**config.mk**
```make
export PLATFORM = ihp-sg13g2
export DESIGN_NAME = c_selector_n
export DESIGN_NICKNAME = d
export VERILOG_FILES = /design/src/rtl/c_selector_pkg.sv /design/src/rtl/c_selector_fifo.sv /design/src/rtl/c_selector_n.sv
export SDC_FILE = /design/constraint.sdc
export NUM_CORES = 1
export LEC_CHECK = 0
export BUFFER_PORTS_ARGS = -buffer_cell sg13g2_buf_1
export CORE_UTILIZATION = 35
export DETAILED_ROUTE_END_ITERATION = 10
export GPL_TIMING_DRIVEN = 0
export PLACE_DENSITY = 0.63
export REMOVE_ABC_BUFFERS = 1
export SLEW_MARGIN = 20
export SYNTH_ARGS = -nofsm -noshare
export SYNTH_HDL_FRONTEND = slang
export SYNTH_SLANG_ARGS = --single-unit
```
**constraint.sdc**
```tcl
create_clock -name clk -period 1.54 [get_ports clk]
set_input_delay 0.154 -clock clk [delete_from_list [all_inputs] [get_ports clk]]
set_output_delay 0.154 -clock clk [all_outputs]
set_load 0.005 [all_outputs]
```
**src/rtl/c_selector_pkg.sv**
```systemverilog
// Shared helpers for the c_selector_n router: pointer sizing, mask decode and
// saturating arithmetic.
package c_selector_pkg;

    localparam int MAX_OUT = 16;

    function automatic int ptr_width(input int depth);
        return (depth > 1) ? $clog2(depth) : 1;
    endfunction

    // Isolate the lowest set bit (two's-complement trick); zero stays zero.
    function automatic logic [MAX_OUT-1:0] lowest_set(input logic [MAX_OUT-1:0] m);
        return m & (~m + MAX_OUT'(1));
    endfunction

    function automatic logic [31:0] sat_inc(input logic [31:0] v, input logic [31:0] max);
        return (v >= max) ? v : v + 32'd1;
    endfunction

endpackage

```
**src/rtl/c_selector_fifo.sv**
```systemverilog
// Single-clock per-channel FIFO; head reads zero while empty.
module c_selector_fifo
    import c_selector_pkg::*;
#(
    parameter int DATA_WIDTH = 32,
    parameter int DEPTH      = 2
) (
    input  logic                  clk,
    input  logic                  rst,
    input  logic                  push,
    input  logic                  pop,
    input  logic [DATA_WIDTH-1:0] din,
    output logic                  full,
    output logic                  empty,
    output logic [DATA_WIDTH-1:0] head
);

    localparam int PTR_W = ptr_width(DEPTH);

    logic [DATA_WIDTH-1:0] mem [DEPTH];
    // Extra MSB on each pointer tells a full ring from an empty one.
    logic [PTR_W:0]        wr_ptr, rd_ptr;

    assign empty = (wr_ptr == rd_ptr);
    assign full  = (wr_ptr[PTR_W] != rd_ptr[PTR_W]) &&
                   (wr_ptr[PTR_W-1:0] == rd_ptr[PTR_W-1:0]);
    assign head  = empty ? '0 : mem[rd_ptr[PTR_W-1:0]];

    always_ff @(posedge clk) begin
        if (rst) begin
            wr_ptr <= '0;
            rd_ptr <= '0;
        end else begin
            if (push && !full) begin
                mem[wr_ptr[PTR_W-1:0]] <= din;
                wr_ptr                 <= wr_ptr + (PTR_W+1)'(1);
            end
            if (pop && !empty) rd_ptr <= rd_ptr + (PTR_W+1)'(1);
        end
    end

endmodule

```
**src/rtl/c_selector_n.sv**
```systemverilog
// Mask-routed 1-to-NUM_OUT selector with a FIFO per output channel and a
// saturating counter of words dropped for an empty effective mask.
module c_selector_n
    import c_selector_pkg::*;
#(
    parameter int DATA_WIDTH   = 32,
    parameter int NUM_OUT      = 4,
    parameter int DEPTH        = 2,
    parameter int MULTICAST_EN = 1,
    parameter int CNT_WIDTH    = 16
) (
    input  logic                            clk,
    input  logic                            rst,
    input  logic                            i_valid,
    output logic                            o_ready,
    input  logic [DATA_WIDTH+NUM_OUT-1:0]   i_data,
    output logic [NUM_OUT-1:0]              o_valid,
    input  logic [NUM_OUT-1:0]              i_ready,
    output logic [NUM_OUT*DATA_WIDTH-1:0]   o_data,
    output logic [CNT_WIDTH-1:0]            o_drop_cnt
);

    localparam logic [CNT_WIDTH-1:0] CNT_MAX = '1;

    logic [NUM_OUT-1:0]    mask, em, full, empty, push, pop;
    logic [DATA_WIDTH-1:0] payload;
    logic                  rdy_en, accept;

    assign mask    = i_data[DATA_WIDTH +: NUM_OUT];
    assign payload = i_data[DATA_WIDTH-1:0];
    assign em      = (MULTICAST_EN != 0) ? mask
                                         : NUM_OUT'(lowest_set(MAX_OUT'(mask)));

    // Any full channel blocks every word, which keeps multicast writes atomic.
    assign o_ready = rdy_en & ~|full;
    assign accept  = i_valid & o_ready;
    assign push    = {NUM_OUT{accept}} & em;
    assign pop     = ~empty & i_ready;
    assign o_valid = ~empty;

    always_ff @(posedge clk) begin
        if (rst) begin
            rdy_en     <= 1'b0;
            o_drop_cnt <= '0;
        end else begin
            rdy_en <= 1'b1;
            if (accept && (em == '0))
                o_drop_cnt <= CNT_WIDTH'(sat_inc(32'(o_drop_cnt), 32'(CNT_MAX)));
        end
    end

    for (genvar k = 0; k < NUM_OUT; k++) begin : g_ch
        c_selector_fifo #(
            .DATA_WIDTH(DATA_WIDTH),
            .DEPTH     (DEPTH)
        ) u_fifo (
            .clk  (clk),
            .rst  (rst),
            .push (push[k]),
            .pop  (pop[k]),
            .din  (payload),
            .full (full[k]),
            .empty(empty[k]),
            .head (o_data[k*DATA_WIDTH +: DATA_WIDTH])
        );
    end

endmodule
```
==> Yosys cells after proc, flatten, opt, wreduce, memory -nomap -nowiden <==
Memory sizes are Yosys's and may differ from the RTL's. A register that Yosys moved wholly into a read port is not among the register bits.
Cells that the tools add are included.
{ "word_totals": {"register_bits": 33, "mem_bits_rw": 256, "word_cells": 92, "memories": 4} }
{ "op_classes": {"n_addsub": 9, "n_lt_le_gt_ge": 1, "n_eq_ne": 12, "muxes": 25, "bitwise": 6, "n_reduce_logical": 25} }
{ "mem_list": {"columns": ["name", "words", "word_bits", "rd", "rd_ports_with_merged_regs", "wr", "line_no", "source"], "rows": [
  ["g_ch[0].u_fifo.mem", 2, 32, 1, 1, 1, "c_selector_fifo.sv:20", "logic [DATA_WIDTH-1:0] mem [DEPTH];"],
  ["g_ch[1].u_fifo.mem", 2, 32, 1, 1, 1, "c_selector_fifo.sv:20", null],
  ["g_ch[2].u_fifo.mem", 2, 32, 1, 1, 1, "c_selector_fifo.sv:20", null],
  ["g_ch[3].u_fifo.mem", 2, 32, 1, 1, 1, "c_selector_fifo.sv:20", null]
]} }
{ "op_table": {"columns": ["cell", "count"], "rows": [
  ["32-bit two-way mux", 4],
  ["1-bit two-way mux", 21],
  ["16-bit by 1-bit adder with 16-bit output, second input constant", 1],
  ["2-bit by 1-bit adder with 2-bit output, second input constant", 8],
  ["16-bit greater-or-equal comparator, second input constant", 1],
  ["1-bit logical AND", 13],
  ["1-bit zero test", 9],
  ["4-bit AND", 2],
  ["2-bit == test", 4],
  ["1-bit == test", 4],
  ["4-bit zero test", 1],
  ["1-bit inequality test", 4],
  ["4-bit inverter", 1],
  ["4-bit OR reduction", 1],
  ["1-bit AND", 2],
  ["2-bit AND reduction", 1],
  ["1-bit inverter", 1]
]} }

==> Logic depth before layout (Yosys ltp) <==
Gate-level depths: netlist of run 1.
{ "depth": {"depth_word": 11, "mapped_depth": 9, "depth_no_buf": 6} }

==> Cells and area by module <==
Synthesis of run 1 repeated with hierarchy kept, for this count alone.
{ "unflattened": {"cells_unflattened": 1218, "area_unflattened_um2": 25285.5} }
{ "by_module_without_submodules": {"columns": ["module", "n_inst", "cells_per_inst", "area_per_inst_um2"], "rows": [
  ["c_selector_fifo", 4, 277, 5876.8],
  ["c_selector_n", 1, 110, 1778.1]
]} }

==> Least setup slack after synthesis of run 1 <==
Ideal clock, no wire load.
{ "synth_path": {"path_kind": "flip-flop to flip-flop", "start": "reg g_ch[3].u_fifo.wr_ptr[1]", "end": "mem g_ch[2].u_fifo.mem[0][10]", "setup_time_ns": 0.122, "t_arrival_ns": 1.248, "required_time_ns": 1.418, "setup_slack_ns": 0.170, "path_stages_with_launch": 9, "n_path_buf": 3, "path_cell_list": "dfrbpq_1 xor2_1 a221oi_1 buf_4 nand2_2 nor4_2 buf_2 buf_8 mux2_1"} }
{ "synth_via": {"elab_chain_len": 11} }
{ "synth_lines": {"columns": ["item", "line_no", "source"], "rows": [
  ["from (decl)", "c_selector_fifo.sv:22", "logic [PTR_W:0] wr_ptr, rd_ptr;"],
  ["from (signal assigned)", "c_selector_fifo.sv:36", "wr_ptr <= wr_ptr + (PTR_W+1)'(1);"],
  ["1-bit inequality test", "c_selector_fifo.sv:25", "assign full = (wr_ptr[PTR_W] != rd_ptr[PTR_W]) &&"],
  ["1-bit logical AND", "c_selector_fifo.sv:25", null],
  ["4-bit OR reduction", "c_selector_n.sv:35", "assign o_ready = rdy_en & ~|full;"],
  ["1-bit zero test", "c_selector_n.sv:35", null],
  ["1-bit AND", "c_selector_n.sv:35", null],
  ["1-bit AND", "c_selector_n.sv:36", "assign accept = i_valid & o_ready;"],
  ["4-bit AND", "c_selector_n.sv:37", "assign push = {NUM_OUT{accept}} & em;"],
  ["1-bit logical AND", "c_selector_fifo.sv:34", "if (push && !full) begin"],
  ["1-bit two-way mux", "c_selector_fifo.sv:34", null],
  ["1-bit two-way mux", "c_selector_fifo.sv:30", "if (rst) begin"],
  ["1-bit two-way mux (implied by the code)", "c_selector_fifo.sv:35", "mem[wr_ptr[PTR_W-1:0]] <= din;"],
  ["to (decl)", "c_selector_fifo.sv:20", null]
]} }
Every way passes these cells.

==> Worst setup path in the final report of run 1 <==
{ "layout_path": {"start": "reg g_ch[3].u_fifo.wr_ptr[1]", "end": "mem g_ch[2].u_fifo.mem[0][16]"} }
The elaborated chain is that of the path after synthesis.

==> results.yml, run 1 <==
die:
  die_area_um2: 92600
  io_pins: 192
  die_w_um: 304
  die_y_um: 304
  coreArea_um2: 71100
  num_rows: 70
  taps: 0
  start_util_pct: 35.7
critical_path:
  worstReg2RegStart: "g_ch[3].u_fifo.wr_ptr[1]"
  critPathMaxFanout: 5
  cp.depth: 10
  slowest_stage: "a221oi_1"
  critPathKind: "flop to flop"
  path_buf_inv: 5
  r2r_slack_ps: -9
  cp_top_family: "buffers and inverters"
  reg2reg_to: "g_ch[2].u_fifo.mem[0][16]"
  path_cells: "xor2_1, a221oi_1, nand2_2, buf_2, nor4_2, buf_8, buf_16, buf_16, buf_2, mux2_1"
  critPathLaunchType: "flop"
  rr_worst_depth: 10
  endpoint_kind: "flop"
  arrival_ps: 1750
  max_stage_delay_ps: 240
  worstPathRequired_ps: 1740
logic_synthesis:
  synth.top_cell.area_share_pct: 56.5
  synth_seq_area_share_pct: 56.5
  yosysUniqueCellTypes: 31
  syn_inst: 1233
  syn_area_um2: 25400
  ys.flop_type: "dfrbpq_1"
  ys_seq_elements: 293
  synth_area_leader_cell: "dfrbpq_1"
  avgSynthCellArea_um2: 20.6
  yosys_warnings: 1
  synthTopCellsByArea: "dfrbpq_1 57%, mux2_1 19%, a21oi_1 5.0%, nor2b_1 4.8%, nor2_1 4.3%"
cells_and_area:
  design_area_um2: 32500
  final_common_cell: "tiehi"
  fillers: 4095
  diodes: 0
  syn2layout_area_growth_pct: 28.0
  drive_gt1_share_pct: 10.8
  final_nets: 1854
  layout_common_cells: "293 x tiehi, 278 x dfrbpq_1, 259 x mux2_1"
power:
  p_leak_nw: 2640
  power_density_nw_per_um2: 701
  max-vdd-ir-drop_mv: 7.85
  p_total_mw: 22.8
placement:
  hpwl_um: 45600
  dpl_cell_area_um2: 28400
  gp_congestion: 0.537
  dp_slack_ps: -1030
  port_buffers: 191
cts:
  cts_tree: "built"
  cts_buffers: 46
  insertion_delay_ps: 330
  cts_buffer_depth: 3
  clkTransAtPathRegs_ps: 30
  htreeDepth: 3
  clkSinkCount: 293
  root_buffer: "buf_8"
drt:
  drtPass1Iterations: 4
  wl_per_cell_um: 32.3
  ant_nets: 0
  wl_um: 58500
  drtIter0Drc: 349
  vias_per_cell: 5.40
  route.detailed.drc: 0
  dr_total_vias: 9786
timing:
  rsz0062_at_grt: "true"
  slew_headroom_pct: 89.8
  tns_ps: -22.5
  min_period_ps: 1550
  fmax_mhz: 646
  clock_skew_ps: 8.22
  finalSetupViolCount: 5
  drv_fanout: 0
  whs_ps: 88.7
  drv_slew: 0
  final.period_utilization_pct: 101
  tightest_slew_ps: 255
  hold_viol: 0
  setup_slack_ps: -8.68
run:
  cap_violations: 0
global_route:
  grtUsageTotal_pct: 8.18
  gr-total-overflow: 0
  grt_pass1_wl_um: 84700
  antenna_found_initial: 0
  first_global_vias: 10600
  grt_max_degree: 9
hold_path:
  hold_end: "g_ch[0].u_fifo.rd_ptr[1]"
  hold_path_class: "primary input to flop"
  hold_depth: 4
  worstHoldStart: "i_ready[0]"
outcome:
  outcome: "finished, violations left"
  violations: "negative setup slack"
[where the power goes]
group / switching [mW] / total, mW / internal (mW)
clock: 2.29 / 6.53 / 4.24
combinational: 1.58 / 3.40 / 1.82
sequential: 0.496 / 12.9 / 12.4
total: 4.36 / 22.8 / 18.4
[synth_stat cells (2+ instances only)]
cell type / instances
dfrbpq_1: 293
mux2_1: 259
nor2_1: 152
a21oi_1: 139
nor2b_1: 133
buf_1: 86
xor2_1: 16
buf_4: 15
inv_1: 15
nand3_1: 15
nand4_1: 14
nand2_1: 12
o21ai_1: 12
and2_1: 11
xnor2_1: 11
buf_2: 10
and4_1: 6
buf_16: 6
buf_8: 6
or3_1: 5
a221oi_1: 2
and3_1: 2
nand2b_1: 2
nor3_1: 2
nor4_1: 2
nor4_2: 2
[cell families after synthesis]
kind of cell | Yosys count | synth area share, %
flops | 293 | 56.5
mux | 259 | 18.5
buf+inv | 139 | 5.67
xor+xnor | 27 | 1.54
compound gates | 154 | 5.55
simple gates | 360 | 12.2
other cells | 1 | 0.0286
[sequential cells by signal (all words and copies together), names as in the netlist, named ones only]
| register | flops |
|---|---|
| g_ch.u_fifo.mem | 256 |
| o_drop_cnt | 16 |
| g_ch.u_fifo.rd_ptr | 8 |
| g_ch.u_fifo.wr_ptr | 8 |
| rdy_en | 1 |
[worst max-delay path by stage]
stage | to | start | slack, ps
finish | g_ch[2].u_fifo.mem[0][16] | g_ch[3].u_fifo.wr_ptr[1] | -9
global route | g_ch[2].u_fifo.mem[0][7] | g_ch[3].u_fifo.wr_ptr[1] | -70
CTS | g_ch[2].u_fifo.mem[0][7] | g_ch[3].u_fifo.rd_ptr[0] | -2
detailed placement | g_ch[2].u_fifo.mem[0][30] | g_ch[3].u_fifo.wr_ptr[0] | -1030
global placement | g_ch[0].u_fifo.mem[0][17] | g_ch[3].u_fifo.wr_ptr[0] | -3140
floorplan | g_ch[0].u_fifo.mem[0][0] | g_ch[3].u_fifo.wr_ptr[1] | -1260
[metrics by stage]
| stage | util (%) | instances |
|---|---|---|
| global placement | 38.7 | 1593 |
| finish | 45.7 | 1813 |
| CTS | 44.3 | 1788 |
| global route | 45.7 | 1813 |
| floorplan | - | 1402 |
| detailed placement | 39.9 | 1711 |
[layer usage]
layer	routed length [µm]	share of wire [%]	GRT usage (%)
Metal2	30100	51	18.9
Metal3	27900	48	14.2
Metal4	491	0.84	0.00918
Metal5	0	0	0
[worst reg2reg max path: stages, from the launching register on]
cell and delay, ps:
dfrbpq_2 200, xor2_1 110, a221oi_1 240, nand2_2 130, buf_2 120, nor4_2 130
buf_8 130, buf_16 80, buf_16 70, buf_2 80, mux2_1 160
[repair_timing]
action,in CTS,in global routing
pin swaps,15,5
hold buffers,0,0
gates resized for setup,180,88
endpoints found under the setup margin,403,279
setup buffers,34,26
[cell type report]
type,instances,area (µm²),share of cell area [%]
inverters,16,92.5,0.285
clock buffers,50,2050,6.31
repair buffers,361,4200,12.9
flip-flops and latches,293,14400,44.3
tie cells,293,2130,6.54
multi-input cells,800,9640,29.7
No activity file was read; power rests on OpenSTA's default activity.
==> run 2, diff against run 1 <==
--- a/config.mk
+++ b/config.mk
@@ -5,11 +5,11 @@
 export SDC_FILE = /design/constraint.sdc
 export NUM_CORES = 1
 export LEC_CHECK = 0
-export BUFFER_PORTS_ARGS = -buffer_cell sg13g2_buf_1
 export CORE_UTILIZATION = 35
 export DETAILED_ROUTE_END_ITERATION = 10
+export DONT_BUFFER_PORTS = 1
 export GPL_TIMING_DRIVEN = 0
-export PLACE_DENSITY = 0.63
+export PLACE_DENSITY = 0.6
 export REMOVE_ABC_BUFFERS = 1
 export SLEW_MARGIN = 20
 export SYNTH_ARGS = -nofsm -noshare
==> run 2 against run 1 <==
Net effect: the flow now finishes without violations; critical path type unchanged; core utilization down 1.4 points; largest cell class unchanged; critical endpoint is now g_ch[3].u_fifo.mem[0][7]; design area is 3.0% lower; non-clock buffer count down 160; combinational power is 9.1% lower; worst setup slack better by 20 ps; cell count is 8.8% lower; register-to-register slack better by 20 ps; power shrank 1.2%; sequential share of layout area increased by 1.3 points; global-route usage decreased by 0.20 points; sequential power about the same; clock skew is essentially flat.
==> results.yml, run 2 (same netlist as run 1, synthesis figures left out) <==
outcome:
  outcome: "complete, no violations"
critical_path:
  max_stage_delay_ps: 210
  path_cells: "xor2_1, a221oi_1, nand2_2, buf_8, nor4_2, buf_8, buf_16, buf_16, mux2_1"
  worstPathRequired_ps: 1730
  critPathKind: "flop to flop"
  endpoint_kind: "flop"
  critPathMaxFanout: 8
  slowest_stage: "dfrbpq_1"
  cp_top_family: "buffers and inverters"
  arrival_ps: 1720
  critPathLaunchType: "flop"
  path_buf_inv: 4
timing:
  tightest_slew_ps: 250
  drv_slew: 0
  finalSetupViolCount: 0
  clock_skew_ps: 8.59
  drv_fanout: 0
  fmax_mhz: 654
  rsz0062_at_grt: "true"
  hold_viol: 0
  slew_headroom_pct: 90.0
  final.period_utilization_pct: 99.3
  setup_slack_ps: 11.4
  min_period_ps: 1530
  tns_ps: 0
cts:
  cts_tree: "built"
  htreeDepth: 3
  clkTransAtPathRegs_ps: 30
  cts_buffer_depth: 3
  insertion_delay_ps: 320
  cts_buffers: 46
  clkSinkCount: 293
  root_buffer: "buf_8"
power:
  p_leak_nw: 2700
  max-vdd-ir-drop_mv: 8.63
  power_density_nw_per_um2: 714
drt:
  drtPass1Iterations: 4
  route.detailed.drc: 0
  dr_total_vias: 9202
  wl_um: 57800
  wl_per_cell_um: 35.0
  vias_per_cell: 5.57
  drtIter0Drc: 332
  ant_nets: 0
die:
  start_util_pct: 35.7
  die_w_um: 304
  coreArea_um2: 71100
  num_rows: 70
  io_pins: 192
  die_y_um: 304
  die_area_um2: 92600
  taps: 0
global_route:
  first_global_vias: 9749
  antenna_found_initial: 0
  grtUsageTotal_pct: 7.98
  grt_pass1_wl_um: 81200
  gr-total-overflow: 0
  grt_max_degree: 40
cells_and_area:
  layout_common_cells: "293 x tiehi, 285 x dfrbpq_1, 259 x mux2_1"
  syn2layout_area_growth_pct: 24.1
  final_common_cell: "tiehi"
  largest_reg_flops: 256
  fillers: 4127
  diodes: 0
  final_nets: 1694
  drive_gt1_share_pct: 10.5
placement:
  hpwl_um: 43500
  gp_congestion: 0.519
  dp_slack_ps: -850
  port_buffers: 0
hold_path:
  hold_path_class: "primary input to flop"
run:
  cap_violations: 0
## run 2: worst paths after layout
kind,from,endpoint,slack (ps),cells after the start
worst max-delay path,g_ch[1].u_fifo.wr_ptr[1],g_ch[3].u_fifo.mem[0][7],10,9
worst min-delay path,i_valid,g_ch[2].u_fifo.wr_ptr[1],30,3
worst max register to register,g_ch[1].u_fifo.wr_ptr[1],g_ch[3].u_fifo.mem[0][7],10,9
worst min register to register,g_ch[3].u_fifo.mem[0][10],g_ch[3].u_fifo.mem[0][10],310,1
## run 2: metrics by stage
stage	cells	util [%]	power (mW)	cell area, µm²	hold WS (ps)
global route	1653	44.3	23.3	31500	0.347
global placement	1402	36.8	15.5	26200	226
finish	1653	44.3	22.5	31500	33.9
detailed placement	1514	37.9	15.7	27000	233
floorplan	1402	-	14.8	26200	207
CTS	1618	42.9	22.5	30500	-65.9
## run 2: worst register-to-register path, delay by kind of cell, from the launching register on
family / cells / stage delay (ps)
XOR/XNOR: 1 / 120
AO/OA/AOI/OAI: 1 / 210
buffers and inverters: 4 / 420
AND/OR/NAND/NOR: 2 / 300
multiplexers: 1 / 150
flip-flops: 1 / 210
## run 2: cell type report
class	instances	area, µm²	area share (%)
tie cells	293	2130	6.75
clock buffers	50	2050	6.51
flip-flops and latches	293	14400	45.6
repair buffers	201	3250	10.3
multi-input cells	800	9620	30.5
inverters	16	92.5	0.294
## run 2: repair_timing
| item | in CTS | in global routing |
|---|---|---|
| hold buffers | 40 | 4 |
| setup buffers | 19 | 26 |
| pin swaps | 12 | 12 |
| endpoints found under the hold margin | 293 | 10 |
| setup endpoints to repair | 388 | 303 |
| gates resized for setup | 135 | 82 |
## run 2: routing by layer
layer,global-route usage [%],routed length [µm],vias up
Metal5,0,0,-
Metal4,0.00459,341,0
Metal3,14.1,27900,85
Metal2,18.1,29600,4176
Metal1,-,-,4941
## run 2: report_power, final
part	total [mW]	internal [mW]	switching (mW)
combinational	3.09	1.62	1.47
clock	6.56	4.24	2.32
sequential	12.9	12.4	0.494
==> run 3, diff against run 2 <==
--- a/config.mk
+++ b/config.mk
@@ -10,7 +10,6 @@
 export DONT_BUFFER_PORTS = 1
 export GPL_TIMING_DRIVEN = 0
 export PLACE_DENSITY = 0.6
-export REMOVE_ABC_BUFFERS = 1
 export SLEW_MARGIN = 20
 export SYNTH_ARGS = -nofsm -noshare
 export SYNTH_HDL_FRONTEND = slang
==> run 3 against run 2 <==
Net effect: the run now ends with negative setup slack unresolved; register-to-register slack got worse by 40 ps; sequential power about the same; power grew 0.98%; via count increased by 1.9%; non-clock buffer count is 49 higher; combinational power is 7.1% higher; first-iteration DRC count grew 0.90%; wire length is 1.4% higher; flip-flop and latch count is the same; global-route usage increased by 0.21 points; die area is the same; critical path type unchanged; largest power group unchanged.
==> results.yml, run 3 (same netlist as run 1, synthesis figures left out) <==
power:
  max-vdd-ir-drop_mv: 8.83
  p_total_mw: 22.7
  power_density_nw_per_um2: 702
  p_leak_nw: 2660
cells_and_area:
  diodes: 0
  layout_common_cells: "293 x tiehi, 280 x dfrbpq_1, 259 x mux2_1"
  largest_reg_flops: 256
  final_cells: 1702
  syn2layout_area_growth_pct: 27.4
  fillers: 4091
  drive_gt1_share_pct: 14.2
  final_nets: 1743
  final_common_cell: "tiehi"
  multi_input_area_um2: 9730
  design_area_um2: 32400
  seq_area_um2: 14400
timing:
  clock_skew_ps: 9.80
  drv_fanout: 0
  slew_headroom_pct: 87.1
  hold_viol: 0
  rsz0062_at_grt: "true"
  min_period_ps: 1570
  tightest_slew_ps: 323
  setup_slack_ps: -27.0
  whs_ps: 36.6
  finalSetupViolCount: 24
  final.period_utilization_pct: 102
  fmax_mhz: 638
  drv_slew: 0
cts:
  htreeDepth: 3
  cts_buffers: 46
  insertion_delay_ps: 320
  cts_tree: "built"
  root_buffer: "buf_8"
  clkSinkCount: 293
  cts_buffer_depth: 3
  clkTransAtPathRegs_ps: 30
critical_path:
  critPathLaunchType: "flop"
  cp_top_family: "buffers and inverters"
  endpoint_kind: "flop"
  arrival_ps: 1760
  path_cells: "xor2_1, a221oi_1, buf_4, nand2_2, buf_2, buf_1, nor4_2, buf_8, buf_8, buf_16, mux2_1"
  r2r_slack_ps: -30
  critPathMaxFanout: 8
  slowest_stage: "dfrbpq_2"
  max_stage_delay_ps: 190
  critPathMostFrequentCell: "buf_8"
  worstPathRequired_ps: 1730
  critPathKind: "flop to flop"
  cp.depth: 11
  rr_worst_depth: 11
  path_buf_inv: 6
die:
  coreArea_um2: 71100
  taps: 0
  die_area_um2: 92600
  start_util_pct: 35.7
  die_y_um: 304
  num_rows: 70
  die_w_um: 304
  io_pins: 192
placement:
  hpwl_um: 44000
  dp_slack_ps: -492
  dpl.cell_count: 1598
  dpl_cell_area_um2: 28000
  port_buffers: 0
  gp_congestion: 0.505
global_route:
  gr-total-overflow: 0
  first_global_vias: 10300
  grt_max_degree: 9
  antenna_found_initial: 0
  grt_pass1_wl_um: 84400
  grtUsageTotal_pct: 8.19
run:
  cap_violations: 0
hold_path:
  hold_depth: 3
  hold_path_class: "primary input to flop"
outcome:
  violations: "negative setup slack"
  outcome: "finished, violations left"
drt:
  drtPass1Iterations: 4
  vias_per_cell: 5.51
  ant_nets: 0
  wl_per_cell_um: 34.4
  wl_um: 58600
  route.detailed.drc: 0
  dr_total_vias: 9378
  drtIter0Drc: 335
run 3: cell count changes in the layout (fill, tap and decap cells not counted), moves of 5 or more:
cell | previous run | this run
buf_1 | 53 | 107
dfrbpq_1 | 285 | 280
buf_4 | 25 | 36
dfrbpq_2 | 8 | 13
nor2_1 | 151 | 122
dlygate4sd3_1 | 44 | 5
buf_16 | 57 | 72
nor2_2 | 1 | 30
run 3: worst min-delay path, stage by stage:
cell and delay, ps:
nand3_1 40, xor2_1 90, nor2_1 40
run 3: timing repair:
action	4_1_cts	5_1_grt
cloned	0	0
resized for setup	195	88
setup buffers	31	28
endpoints found under the hold margin	5	0
pin swaps	11	12
endpoints found under the setup margin	390	356
hold buffers	5	0
run 3: layer usage:
layer   routed length (µm)  up-vias  GRT usage (%)  share of wire (%)
Metal5                   0        -              0                  0
Metal4                 400        0              0               0.68
Metal3               27200       55           13.9                 46
Metal2               31000     4286           19.4                 53
Metal1                   -     5037              -                  -
run 3: layout make-up:
cell class	instances	area share, %
flip-flops and latches	293	44.4
multi-input cells	800	30.1
repair buffers	135	7.15
tie cells	293	6.57
clock buffers	50	6.34
plain buffers	115	5.14
inverters	16	0.286
run 3: where the power goes:
group / total, mW / switching [mW] / internal [mW]
clock network: 6.56 / 2.32 / 4.24
registers: 12.8 / 0.490 / 12.4
logic: 3.31 / 1.57 / 1.74
total: 22.7 / 4.38 / 18.3
run 3: stage by stage:
step	TNS (ps)	util, %
global placement	-2200	38.7
CTS	-1660	44.4
finish	-374	45.5
floorplan	0	-
global route	-4760	45.5
detailed placement	-85550	39.4
run 3: final timing paths:
kind	from	to
max reg2reg	g_ch[3].u_fifo.rd_ptr[1]	g_ch[2].u_fifo.mem[0][20]
max	g_ch[3].u_fifo.rd_ptr[1]	g_ch[2].u_fifo.mem[0][20]
min	i_ready[0]	g_ch[0].u_fifo.rd_ptr[1]
min reg2reg	g_ch[2].u_fifo.mem[0][12]	g_ch[2].u_fifo.mem[0][12]
